$ cat config.mk
export PLATFORM = ihp-sg13g2
export DESIGN_NAME = cascade_sequencer
export DESIGN_NICKNAME = d
export VERILOG_FILES = /design/src/rtl/cascade_sequencer.sv
export SDC_FILE = /design/constraint.sdc
export NUM_CORES = 1
export LEC_CHECK = 0
export ABC_AREA = 1
export BUFFER_PORTS_ARGS = -buffer_cell sg13g2_buf_4
export CAP_MARGIN = 25
export CORE_UTILIZATION = 61
export DETAILED_ROUTE_END_ITERATION = 12
export MAX_ROUTING_LAYER = Metal4
export PLACE_DENSITY = 0.87
export SLEW_MARGIN = 10
export SYNTH_ARGS = -nofsm -noshare
export SYNTH_HDL_FRONTEND = slang
export SYNTH_SLANG_ARGS = --single-unit
$ cat constraint.sdc
create_clock -name clk -period 2.75 [get_ports clk]
set_clock_uncertainty 0.1 [all_clocks]
set_input_delay 0 -clock clk [delete_from_list [all_inputs] [get_ports clk]]
set_output_delay 0 -clock clk [all_outputs]
set_load 0.01 [all_outputs]
$ cat src/rtl/cascade_sequencer.sv
// cascade_sequencer
//   Clocked successor of the 8259A cascade block. Runs the full INTA pulse
//   sequence (2 pulses in 8086 mode, 3 in 8080 mode) as either the MASTER,
//   which drives the serviced slave's ID onto CAS, or a SLAVE, which compares
//   CAS with its own ID and gates its vector-bus enable. A watchdog aborts a
//   sequence stalled between INTA edges.
//
// Ports
//   clk, rst_n    clock, asynchronous active-low reset
//   sp            role: 1=MASTER, 0=SLAVE (latched at the first INTA fall)
//   cpu_mode      0=8086 (2 pulses), 1=8080 (3 pulses) (latched likewise)
//   int_pending   MASTER has a resolved request whose IR is on slave_id
//   slave_id      MASTER: IR being serviced; SLAVE: own ID
//   slave_mask    MASTER: bit i=1 means a slave sits on IR i
//   inta_n        CPU interrupt acknowledge, active low, asynchronous
//   cas_in        CAS pin input
//   cas_out/cas_oe  CAS value and output enable (MASTER only)
//   id_match      SLAVE: CAS==own ID, sampled at the second INTA fall
//   vec_en        this device drives the data bus for the current pulse
//   seq_done      one-clock pulse on normal completion
//   err           one-clock pulse on watchdog abort
module cascade_sequencer #(
  parameter int CAS_W   = 3,
  parameter int TIMEOUT = 255
) (
  input  logic                  clk,
  input  logic                  rst_n,
  input  logic                  sp,
  input  logic                  cpu_mode,
  input  logic                  int_pending,
  input  logic [CAS_W-1:0]      slave_id,
  input  logic [2**CAS_W-1:0]   slave_mask,
  input  logic                  inta_n,
  input  logic [CAS_W-1:0]      cas_in,
  output logic [CAS_W-1:0]      cas_out,
  output logic                  cas_oe,
  output logic                  id_match,
  output logic                  vec_en,
  output logic                  seq_done,
  output logic                  err
);

  localparam int WD_W      = (TIMEOUT > 1) ? $clog2(TIMEOUT) : 1;
  localparam int WD_LAST_I = (TIMEOUT > 0) ? TIMEOUT - 1 : 0;
  localparam logic [WD_W-1:0] WD_LAST = WD_LAST_I[WD_W-1:0];

  typedef enum logic [2:0] {IDLE, P1, GAP1, P2, GAP2, P3} state_t;

  logic sync1_p0, sync2_p1, edge_p2, fall_p3, rise_p3;

  state_t           state_q, state_d;
  logic             mode_q, mode_d, role_q, role_d, casc_q, casc_d;
  logic [CAS_W-1:0] id_q, id_d;
  logic [WD_W-1:0]  wd_q, wd_d;
  logic [CAS_W-1:0] cas_out_q, cas_out_d;
  logic             cas_oe_q, cas_oe_d, id_match_q, id_match_d;
  logic             vec_en_q, vec_en_d, seq_done_q, seq_done_d, err_q, err_d;
  logic             any_edge, timeout, clear_all, casc_now, match;

  // Stage p0..p2: two-flop synchronizer and edge flop (idle level is 1).
  // Stage p3: registered edge strobes, so the FSM acts 4 clocks after inta_n moves.
  always_ff @(posedge clk or negedge rst_n) begin
    if (!rst_n) begin
      sync1_p0 <= 1'b1;
      sync2_p1 <= 1'b1;
      edge_p2  <= 1'b1;
      fall_p3  <= 1'b0;
      rise_p3  <= 1'b0;
    end else begin
      sync1_p0 <= inta_n;
      sync2_p1 <= sync1_p0;
      edge_p2  <= sync2_p1;
      fall_p3  <= edge_p2 & ~sync2_p1;
      rise_p3  <= ~edge_p2 & sync2_p1;
    end
  end

  // Stage p4: sequencer state and registered outputs.
  always_ff @(posedge clk or negedge rst_n) begin
    if (!rst_n) begin
      state_q    <= IDLE;
      mode_q     <= 1'b0;
      role_q     <= 1'b0;
      casc_q     <= 1'b0;
      id_q       <= '0;
      wd_q       <= '0;
      cas_out_q  <= '0;
      cas_oe_q   <= 1'b0;
      id_match_q <= 1'b0;
      vec_en_q   <= 1'b0;
      seq_done_q <= 1'b0;
      err_q      <= 1'b0;
    end else begin
      state_q    <= state_d;
      mode_q     <= mode_d;
      role_q     <= role_d;
      casc_q     <= casc_d;
      id_q       <= id_d;
      wd_q       <= wd_d;
      cas_out_q  <= cas_out_d;
      cas_oe_q   <= cas_oe_d;
      id_match_q <= id_match_d;
      vec_en_q   <= vec_en_d;
      seq_done_q <= seq_done_d;
      err_q      <= err_d;
    end
  end

  always_comb begin
    state_d    = state_q;
    mode_d     = mode_q;
    role_d     = role_q;
    casc_d     = casc_q;
    id_d       = id_q;
    wd_d       = wd_q;
    cas_out_d  = cas_out_q;
    cas_oe_d   = cas_oe_q;
    id_match_d = id_match_q;
    vec_en_d   = vec_en_q;
    seq_done_d = 1'b0;
    err_d      = 1'b0;
    clear_all  = 1'b0;
    casc_now   = sp & slave_mask[slave_id];
    match      = ~role_q & (cas_in == id_q);
    any_edge   = fall_p3 | rise_p3;

    // Any processed edge restarts the watchdog, so a rise landing on the
    // timeout clock wins and the sequence progresses normally.
    if (any_edge)
      wd_d = '0;
    else if (state_q != IDLE)
      wd_d = wd_q + 1'b1;
    timeout = (TIMEOUT != 0) && !any_edge && (state_q != IDLE) && (wd_q == WD_LAST);

    case (state_q)
      IDLE: begin
        if (fall_p3 && (int_pending || !sp)) begin
          state_d   = P1;
          mode_d    = cpu_mode;
          role_d    = sp;
          casc_d    = casc_now;
          id_d      = slave_id;
          cas_out_d = casc_now ? slave_id : '0;
          cas_oe_d  = casc_now;
        end
      end
      P1: if (rise_p3) state_d = GAP1;
      GAP1: begin
        if (fall_p3) begin
          state_d    = P2;
          id_match_d = match;
          vec_en_d   = role_q ? ~casc_q : match;
        end
      end
      P2: begin
        if (rise_p3) begin
          vec_en_d = 1'b0;
          if (!mode_q) begin
            state_d    = IDLE;
            seq_done_d = 1'b1;
            clear_all  = 1'b1;
          end else begin
            state_d = GAP2;
          end
        end
      end
      GAP2: begin
        if (fall_p3) begin
          state_d  = P3;
          vec_en_d = role_q ? ~casc_q : id_match_q;
        end
      end
      P3: begin
        if (rise_p3) begin
          state_d    = IDLE;
          seq_done_d = 1'b1;
          clear_all  = 1'b1;
        end
      end
      default: begin
        state_d   = IDLE;
        clear_all = 1'b1;
      end
    endcase

    if (timeout) begin
      state_d   = IDLE;
      err_d     = 1'b1;
      clear_all = 1'b1;
    end

    if (clear_all) begin
      cas_out_d  = '0;
      cas_oe_d   = 1'b0;
      vec_en_d   = 1'b0;
      id_match_d = 1'b0;
    end
  end

  // A SLAVE never drives CAS, whatever the sequencer state.
  assign cas_oe   = cas_oe_q & sp;
  assign cas_out  = cas_out_q;
  assign id_match = id_match_q;
  assign vec_en   = vec_en_q;
  assign seq_done = seq_done_q;
  assign err      = err_q;

endmodule

==> results of run 1 <==
-- cell usage in the layout (no fill, tap or decap), drive strengths merged --
cell type,netlist,final
nand2,49,49
dlygate4sd3,0,7
buf,0,40
inv,25,27
nor4,1,1
nor2,27,27
nand2b,5,5
nor2b,13,13
dfrbpq,30,30
a22oi,1,1
xor2,2,2
a21oi,6,6
o21ai,8,8
nand3b,3,3
nand3,17,17
nand4,1,1
nor3,12,12
a21o,3,3
and2,1,1
-- power groups by stage --
stage | logic (mW) | clock network [mW] | registers (mW)
floorplan | 0.256 | 0 | 0.803
global placement | 0.359 | 0 | 0.808
detailed placement | 0.376 | 0 | 0.812
CTS | 0.391 | 0.161 | 0.805
global route | 0.437 | 0.179 | 0.813
finish | 0.392 | 0.158 | 0.805
-- sequential cells by signal, indices dropped and copies added, names as in the netlist, 3 cells and up --
name     count
cas_out      3
id_q         3
state_q      3
wd_q         8
-- worst reg2reg max path: stages (launching register included) --
cell      delay (ns)
dfrbpq_1        0.27
inv_1           0.12
nand2_2         0.09
nand2_2         0.08
nor2_2          0.13
nor3_1          0.07
nor2b_2         0.11
nand2_2         0.09
nand2_1         0.05
nand2_1         0.06
-- repair_timing --
item                                   4_1_cts  5_1_grt
endpoints found under the hold margin       13        0
hold buffers                                 7        0
setup endpoints to repair                    0        0
-- cell type report --
cell class	instances	area share
multi-input cells	149	0.375
clock inverters	2	0.00304
clock buffers	9	0.0228
repair buffers	38	0.149
flip-flops and latches	30	0.410
inverters	25	0.0400
-- per-stage QoR --
step,area [um^2],cells,utilization
5_1_grt,3590,253,0.762
3_3_place_gp,3380,235,0.718
3_5_place_dp,3380,235,0.718
6_report,3590,253,0.762
2_1_floorplan,2960,204,-
4_1_cts,3590,253,0.762
-- layer usage --
| layer | GRT usage | vias to the layer above |
|---|---|---|
| Metal2 | 0.217 | 677 |
| Metal4 | 0.00993 | 0 |
| Metal3 | 0.103 | 60 |
| Metal5 | - | - |
| Metal1 | - | 778 |
-- kinds of logic (layout without fill, tap and decap cells) --
logic type | after synthesis | after routing | synth area share
AND/OR/NAND/NOR | 129 | 129 | 0.383
AO/OA/AOI/OAI | 18 | 18 | 0.0613
flip-flops | 30 | 30 | 0.497
buffers and inverters | 25 | 74 | 0.0485
XOR/XNOR | 2 | 2 | 0.00982
-- worst paths after layout --
kind | startpoint | to | slack, ns
min reg2reg | sync1_p0$_DFF_PN1_ | sync2_p1$_DFF_PN1_ | 0.10
max reg2reg | state_q[2]$_DFFE_PN0P_ | state_q[2]$_DFFE_PN0P_ | 1.47
min in group asynchronous | rst_n | wd_q[7]$_DFFE_PN0P_ | 0.24
min | cas_in[1] | id_match$_DFFE_PN0P_ | 0.05
max in group asynchronous | rst_n | cas_oe_q$_DFFE_PN0P_ | 1.84
max | state_q[2]$_DFFE_PN0P_ | state_q[2]$_DFFE_PN0P_ | 1.47
==> flow_metrics.tcl, run 1 <==
set metrics [dict create \
    outcome "completed" \
    area_growth_pct 21.2 \
    r2r_cells 9 \
    yosysWarnings 1 \
    die_w_um 105 \
    synth_cells 204 \
    grt_pass1_wl_mm 9.14 \
    globalRouteOverflowTotal 0 \
    die_height_um 105 \
    cts_root_buffer "buf_2" \
    power.net_switching_uw 365 \
    hold_class "in -> reg" \
    ir_drop_v 0.00247 \
    setup_slack_ns 1.47 \
    track_usage 0.109 \
    p_int_uw 990 \
    grt_max_degree 9 \
    cts_tree "built" \
    synth-main-ff-cell "dfrbpq_1" \
    path_max_fanout 7 \
    yosysSeqAreaShare 0.497 \
    top_layer "Metal4" \
    globalplace.congestion 0.572 \
    drive_gt1_frac 0.241 \
    clock_latency_ns 0.23 \
    syn_area_per_cell_um2 14.5 \
    hold_viol_final 0 \
    yosysMostFrequentCell "nand2_1" \
    drc 0 \
    diodes 0 \
    multi_input_area_um2 1340 \
    p_per_area_nw_per_um2 378 \
    nFillCells 210 \
    antenna_found_initial 0 \
    grt_pass1_vias 1519 \
    startpoint_type "register" \
    synth-seq-cells 30 \
    vias 1515 \
    wl_mm 5.55 \
    port_buffers 27 \
    clk_pin_slew_ns 0.05 \
    combPwrFrac 0.289 \
    cp_top_family "simple AND/OR/NAND/NOR gates" \
    fin_crit_sh 0.467 \
    cp_common_cell "nand2_2" \
    dpl_worst_slack_ns 1.52 \
    antenna_left 0 \
    cts-buffers-inserted 9 \
    seqPwrFrac 0.595 \
    switching_share 0.269 \
    die_area_um2 10900 \
    ctsResizeCount 0 \
    end_kind "register" \
    avgViaCountPerCell 5.99 \
    clockPowerShare 0.116 \
    final.min_clock_period_ns 1.28 \
    post_synth_num_cell_types 24 \
    required_ns 2.76 \
    synth_top_cell_by_area "dfrbpq_1" \
    wl_metal4_um 415 \
    setup-tns-final_ns 0 \
    synth_area_um2 2960 \
    grt_setup_unrepaired "no" \
    synthTopCellsByArea "dfrbpq_1, nand2_1, nand3_1" \
    cp.depth 9 \
    clock-sinks 30 \
    fin_nets 273 \
    metal2_length_mm 3.14 \
    drv_fanout 0 \
    tap_cells 0 \
    pin_count 28 \
    max-cap-violations 0 \
    power_mw 1.35 \
    register_area_um2 1470 \
    crit_chain "inv_1, nand2_2, nand2_2, nor2_2, nor3_1, nor2b_2, nand2_2, nand2_1, nand2_1" \
    cp.arrival_ns 1.29 \
    wl_metal3_mm 1.99 \
    critPathMaxStageDelay_ns 0.27 \
    fp.coreArea_um2 4700 \
    wl_per_cell_um 21.9 \
    dr.pass1.iters 4 \
    hold_path_depth 6 \
    synth_common_cells "nand2_1, dfrbpq_1, inv_1" \
    cts_htree_levels 3 \
    critPathBufInv 1 \
    worstMarginPinSlew_ns 0.235 \
    post-cts-setup-buffer-count 0 \
    clockBufferDepth 2 \
    post-dp-hpwl_mm 4.30 \
    synth_nets 224 \
    setup_viol 0 \
    crit_type "reg -> reg" \
    start_util 0.629 \
    yosys.area.top_type_share 0.497 \
    timing.hold.ws_ns 0.0529 \
    slowest_stage "dfrbpq_1" \
    drtIter0Drc 95 \
    p_leak_nw 92.8 \
    fp-row-count 18 \
    fmax_ghz 0.779 \
    maxSlewViolCount 0 \
    relSlewSlack 0.906 \
]
Note: power is estimated with default switching activity, not from simulation.
==> inputs of run 2 (changes only) <==
Settings changed: CORE_UTILIZATION 61 to 56, PLACE_DENSITY 0.87 to 0.81.
Clock period 2.75 ns to 1.2 ns, I/O delays scaled along.
==> flow_metrics.tcl, run 2 (same netlist as run 1, synthesis figures left out) <==
set metrics [dict create \
    path_max_fanout 5 \
    max-cap-violations 0 \
    fin_nets 288 \
    hold_viol_final 0 \
    startpoint_type "register" \
    clockBufferDepth 2 \
    antenna_left 0 \
    clockPowerShare 0.156 \
    layout_common_cells "nand2_1, buf_4, inv_1, dfrbpq_1, nor2_1" \
    end_kind "register" \
    globalRouteOverflowTotal 0 \
    cts_tree "built" \
    setup_viol 0 \
    ir_drop_v 0.0133 \
    p_per_area_nw_per_um2 874 \
    cp.arrival_ns 1.13 \
    wl_mm 5.63 \
    drive_gt1_frac 0.313 \
    top_register "wd_q" \
    dpl_worst_slack_ns -0.0214 \
    r2r_slack_ns 0.07 \
    timing.hold.ws_ns 0.0295 \
    antenna_found_initial 0 \
    final.min_clock_period_ns 1.13 \
    p_leak_nw 97.2 \
    cts_htree_levels 3 \
    port_buffers 27 \
    largest_reg_flops 8 \
    diodes 0 \
    p_int_mw 2.46 \
    place_inst 241 \
    pin_count 28 \
    stdcell_count 268 \
    fmax_ghz 0.886 \
    area_growth_pct 28.6 \
    crit_type "reg -> reg" \
    clk_pin_slew_ns 0.04 \
    register_area_um2 1490 \
    required_ns 1.20 \
    drtIter0Drc 86 \
    vias 1545 \
    cts_root_buffer "buf_4" \
    switching_share 0.261 \
    tap_cells 0 \
    setup_slack_ns 0.0708 \
    avgViaCountPerCell 5.76 \
    combPwrFrac 0.286 \
    fp-row-count 18 \
    hold_class "in -> reg" \
    nFillCells 205 \
    wl_per_cell_um 21.0 \
    multi_input_area_um2 1390 \
    fp.coreArea_um2 4900 \
    drv_fanout 0 \
    globalplace.congestion 0.590 \
    clock_latency_ns 0.22 \
    dr.pass1.iters 4 \
    cts-buffers-inserted 9 \
    seqPwrFrac 0.558 \
    grt_pass1_wl_mm 8.94 \
    power.net_switching_uw 868 \
    track_usage 0.100 \
    worstMarginPinSlew_ns 0.218 \
    grt_max_degree 9 \
    post-dp-hpwl_mm 4.37 \
    die_w_um 108 \
    fin_crit_sh 0.941 \
    outcome "completed" \
    design_area_um2 3800 \
    dpl-instance-area_um2 3420 \
    clock-sinks 30 \
    relSlewSlack 0.913 \
    die_area_um2 11600 \
    drc 0 \
    die_height_um 108 \
    maxSlewViolCount 0 \
    grt_pass1_vias 1462 \
    setup-tns-final_ns 0 \
    start_util 0.604 \
]
run 2: cell types whose count changed in the layout (fill, tap and decap cells not counted), sizes merged:
cell and change:
dlygate4sd3 -1, buf +16
run 2: stage by stage:
stage / power (mW) / util
after CTS: 3.27 / 0.751
final: 3.32 / 0.776
after global placement: 2.69 / 0.699
after detailed placement: 2.73 / 0.699
after floorplan: 2.43 / -
after global routing: 3.50 / 0.776
run 2: layer usage:
layer   up-vias  global-route usage  routed length [um]
Metal5        -                   -                   0
Metal4        0             0.00508                 350
Metal3       61              0.0950                2060
Metal2      679               0.203                3220
Metal1      805                   -                   -
run 2: timing repair:
action                     in CTS  in global routing
hold endpoints to repair       12                  0
pin swaps                       0                  7
hold buffers                    6                  0
gates resized for setup         4                 18
setup buffers                   0                 10
setup endpoints to repair       5                  6
run 2: worst max-delay path, stage by stage (launching register included):
cell	delay, ns
dfrbpq_2	0.20
nand2_2	0.07
nor2_2	0.07
nand2_2	0.07
inv_2	0.04
nand2_2	0.07
nand2_2	0.05
nor2b_2	0.16
nand2_2	0.08
nand2_1	0.05
nand2_1	0.05
run 2: cell type report:
type,count,area share
Clock buffer,9,0.0344
Clock inverter,2,0.00286
Inverter,25,0.0382
Multi-Input combinational cell,149,0.365
Sequential cell,30,0.391
Timing Repair Buffer,53,0.168
run 2: path summary, 6_finish.rpt:
check,from,end,cells after the start
max,wd_q[3]$_DFFE_PN0P_,state_q[0]$_DFFE_PN0P_,10
min,slave_id[2],id_q[2]$_DFFE_PN0P_,4
max reg2reg,wd_q[3]$_DFFE_PN0P_,state_q[0]$_DFFE_PN0P_,10
min reg2reg,sync1_p0$_DFF_PN1_,sync2_p1$_DFF_PN1_,0
max in group asynchronous,rst_n,role_q$_DFFE_PN0P_,4
min in group asynchronous,rst_n,wd_q[1]$_DFFE_PN0P_,2
run 2: power by group through the flow:
| stage | Clock, mW | Sequential, mW | Combinational, mW |
|---|---|---|---|
| final | 0.518 | 1.85 | 0.951 |
| after detailed placement | 0 | 1.86 | 0.869 |
| after floorplan | 0 | 1.84 | 0.586 |
| after global placement | 0 | 1.85 | 0.838 |
| after global routing | 0.565 | 1.88 | 1.05 |
| after CTS | 0.530 | 1.85 | 0.890 |
==> inputs of run 3 (changes only) <==
==> constraint.sdc (replaced) <==
create_clock -name clk -period 1.2 [get_ports clk]
set_clock_uncertainty 0.1 [all_clocks]
set_input_delay 0.24 -clock clk [delete_from_list [all_inputs] [get_ports clk]]
set_output_delay 0.24 -clock clk [all_outputs]
set_load 0.01 [all_outputs]
==> flow_metrics.tcl, run 3 (same netlist as run 1, synthesis figures left out) <==
set metrics [dict create \
    clock-sinks 30 \
    max-cap-violations 0 \
    worstMarginPinSlew_ns 0.240 \
    fp.coreArea_um2 4900 \
    dr.pass1.iters 4 \
    antenna_left 0 \
    use_metal3 0.0995 \
    grt_most_used_layer "Metal2" \
    port_buffers 27 \
    relSlewSlack 0.904 \
    grt_pass1_wl_mm 8.65 \
    die_height_um 108 \
    stdcell_count 254 \
    start_util 0.604 \
    maxSlewViolCount 0 \
    p_per_area_nw_per_um2 903 \
    layout_common_cells "nand2_1, buf_4, inv_1, dfrbpq_1, nor2_1" \
    clockBufferDepth 2 \
    fin_util 0.738 \
    drc 0 \
    end_kind "register" \
    critPathMaxStageDelay_ns 0.20 \
    cp.arrival_ns 1.12 \
    track_usage 0.0981 \
    setup_viol 0 \
    crit_type "reg -> reg" \
    ir_drop_v 0.00808 \
    fin_nets 274 \
    pin_count 28 \
    largest_reg_flops 8 \
    clk_pin_slew_ns 0.04 \
    diodes 0 \
    required_ns 1.20 \
    dpl-instance-area_um2 3410 \
    fp-row-count 18 \
    top_register "wd_q" \
    final.min_clock_period_ns 1.12 \
    die_area_um2 11600 \
    vias 1446 \
    place_inst 240 \
    grt_max_degree 9 \
    hold_class "in -> reg" \
    cts_htree_levels 3 \
    wl_mm 5.33 \
    crit_chain "nand2_2, nor2b_1, nand2_2, inv_2, nand2_2, nand2_2, nor2b_2, nand2_2, nand2_1, nand2_1" \
    die_w_um 108 \
    antenna_found_initial 0 \
    globalRouteOverflowTotal 0 \
    mostFrequentLayoutCell "nand2_1" \
    grtUsagemetal4 0 \
    fmax_ghz 0.895 \
    cp_common_cell "nand2_2" \
    cts_hold_buf 0 \
    fin_crit_sh 0.931 \
    globalplace.congestion 0.559 \
    design_area_um2 3620 \
    hold_viol_final 0 \
    avgViaCountPerCell 5.69 \
    drive_gt1_frac 0.295 \
    p_leak_nw 104 \
    tap_cells 0 \
    area_growth_pct 22.3 \
    outcome "completed" \
    cts-buffers-inserted 9 \
    cts_root_buffer "buf_4" \
    grt_util_metal2 0.194 \
    grt_pass1_vias 1477 \
    drtIter0Drc 86 \
    cts_tree "built" \
    wl_per_cell_um 21.0 \
    drv_fanout 0 \
    path_max_fanout 5 \
    clock_latency_ns 0.22 \
    post-dp-hpwl_mm 4.27 \
    slowest_stage "dfrbpq_1" \
    startpoint_type "register" \
]
-- run 3: changes by cell type in the layout (fill, tap and decap cells not counted), sizes merged --
cell and delta:
buf -8, dlygate4sd3 -6
-- run 3: metrics by stage --
| step | hold WS, ns | total power, mW | setup slack, ns | TNS (ns) |
|---|---|---|---|---|
| 6_report | 0.0446 | 3.27 | 0.0829 | 0 |
| 5_1_grt | 0.0215 | 3.45 | -0.0218 | -0.0289 |
| 4_1_cts | 0.0338 | 3.25 | 0.00316 | 0 |
| 3_5_place_dp | 0.0857 | 2.74 | 0.000150 | 0 |
| 3_3_place_gp | 0.0907 | 2.70 | -0.00556 | -0.00556 |
| 2_1_floorplan | 0.0836 | 2.43 | 0.152 | 0 |
-- run 3: final timing paths --
check                                    startpoint                     end  slack, ns  cells after the start
min in group asynchronous                     rst_n     wd_q[3]$_DFFE_PN0P_       0.13                      1
max in group asynchronous                     rst_n           err$_DFF_PN0_       0.56                      2
worst max-delay path            wd_q[2]$_DFFE_PN0P_  state_q[0]$_DFFE_PN0P_       0.08                     10
worst min-delay path                         inta_n      sync1_p0$_DFF_PN1_       0.04                      2
worst max register to register  wd_q[2]$_DFFE_PN0P_  state_q[0]$_DFFE_PN0P_       0.08                     10
worst min register to register   sync1_p0$_DFF_PN1_      sync2_p1$_DFF_PN1_       0.09                      0
-- run 3: cell type report --
class,instances,area (um^2)
inverter,25,145
multi-input combinational,149,1370
sequential,30,1480
clock inverter,2,10.9
fill,228,1280
timing repair buffer,39,481
clock buffer,9,131
-- run 3: what timing repair did --
action,4_1_cts,5_1_grt
pin swaps,1,3
gates resized for setup,0,13
setup endpoints to repair,1,9
setup buffers,2,1
-- run 3: report_power, final --
part / internal, mW / switching (mW)
clock: 0.278 / 0.228
sequential: 1.73 / 0.137
combinational: 0.422 / 0.475
total: 2.43 / 0.840
-- run 3: per-layer routing --
layer   wire, um  up-vias
Metal2      3040      622
Metal1         -      779
Metal5         0        -
Metal4       269        0
Metal3      2020       45
-- run 3: critical path: cells and delay by family, from the launching register on --
kind,cells,cell delay (ns)
buffers and inverters,1,0.04
DFF,1,0.20
and+or+nand+nor,9,0.67
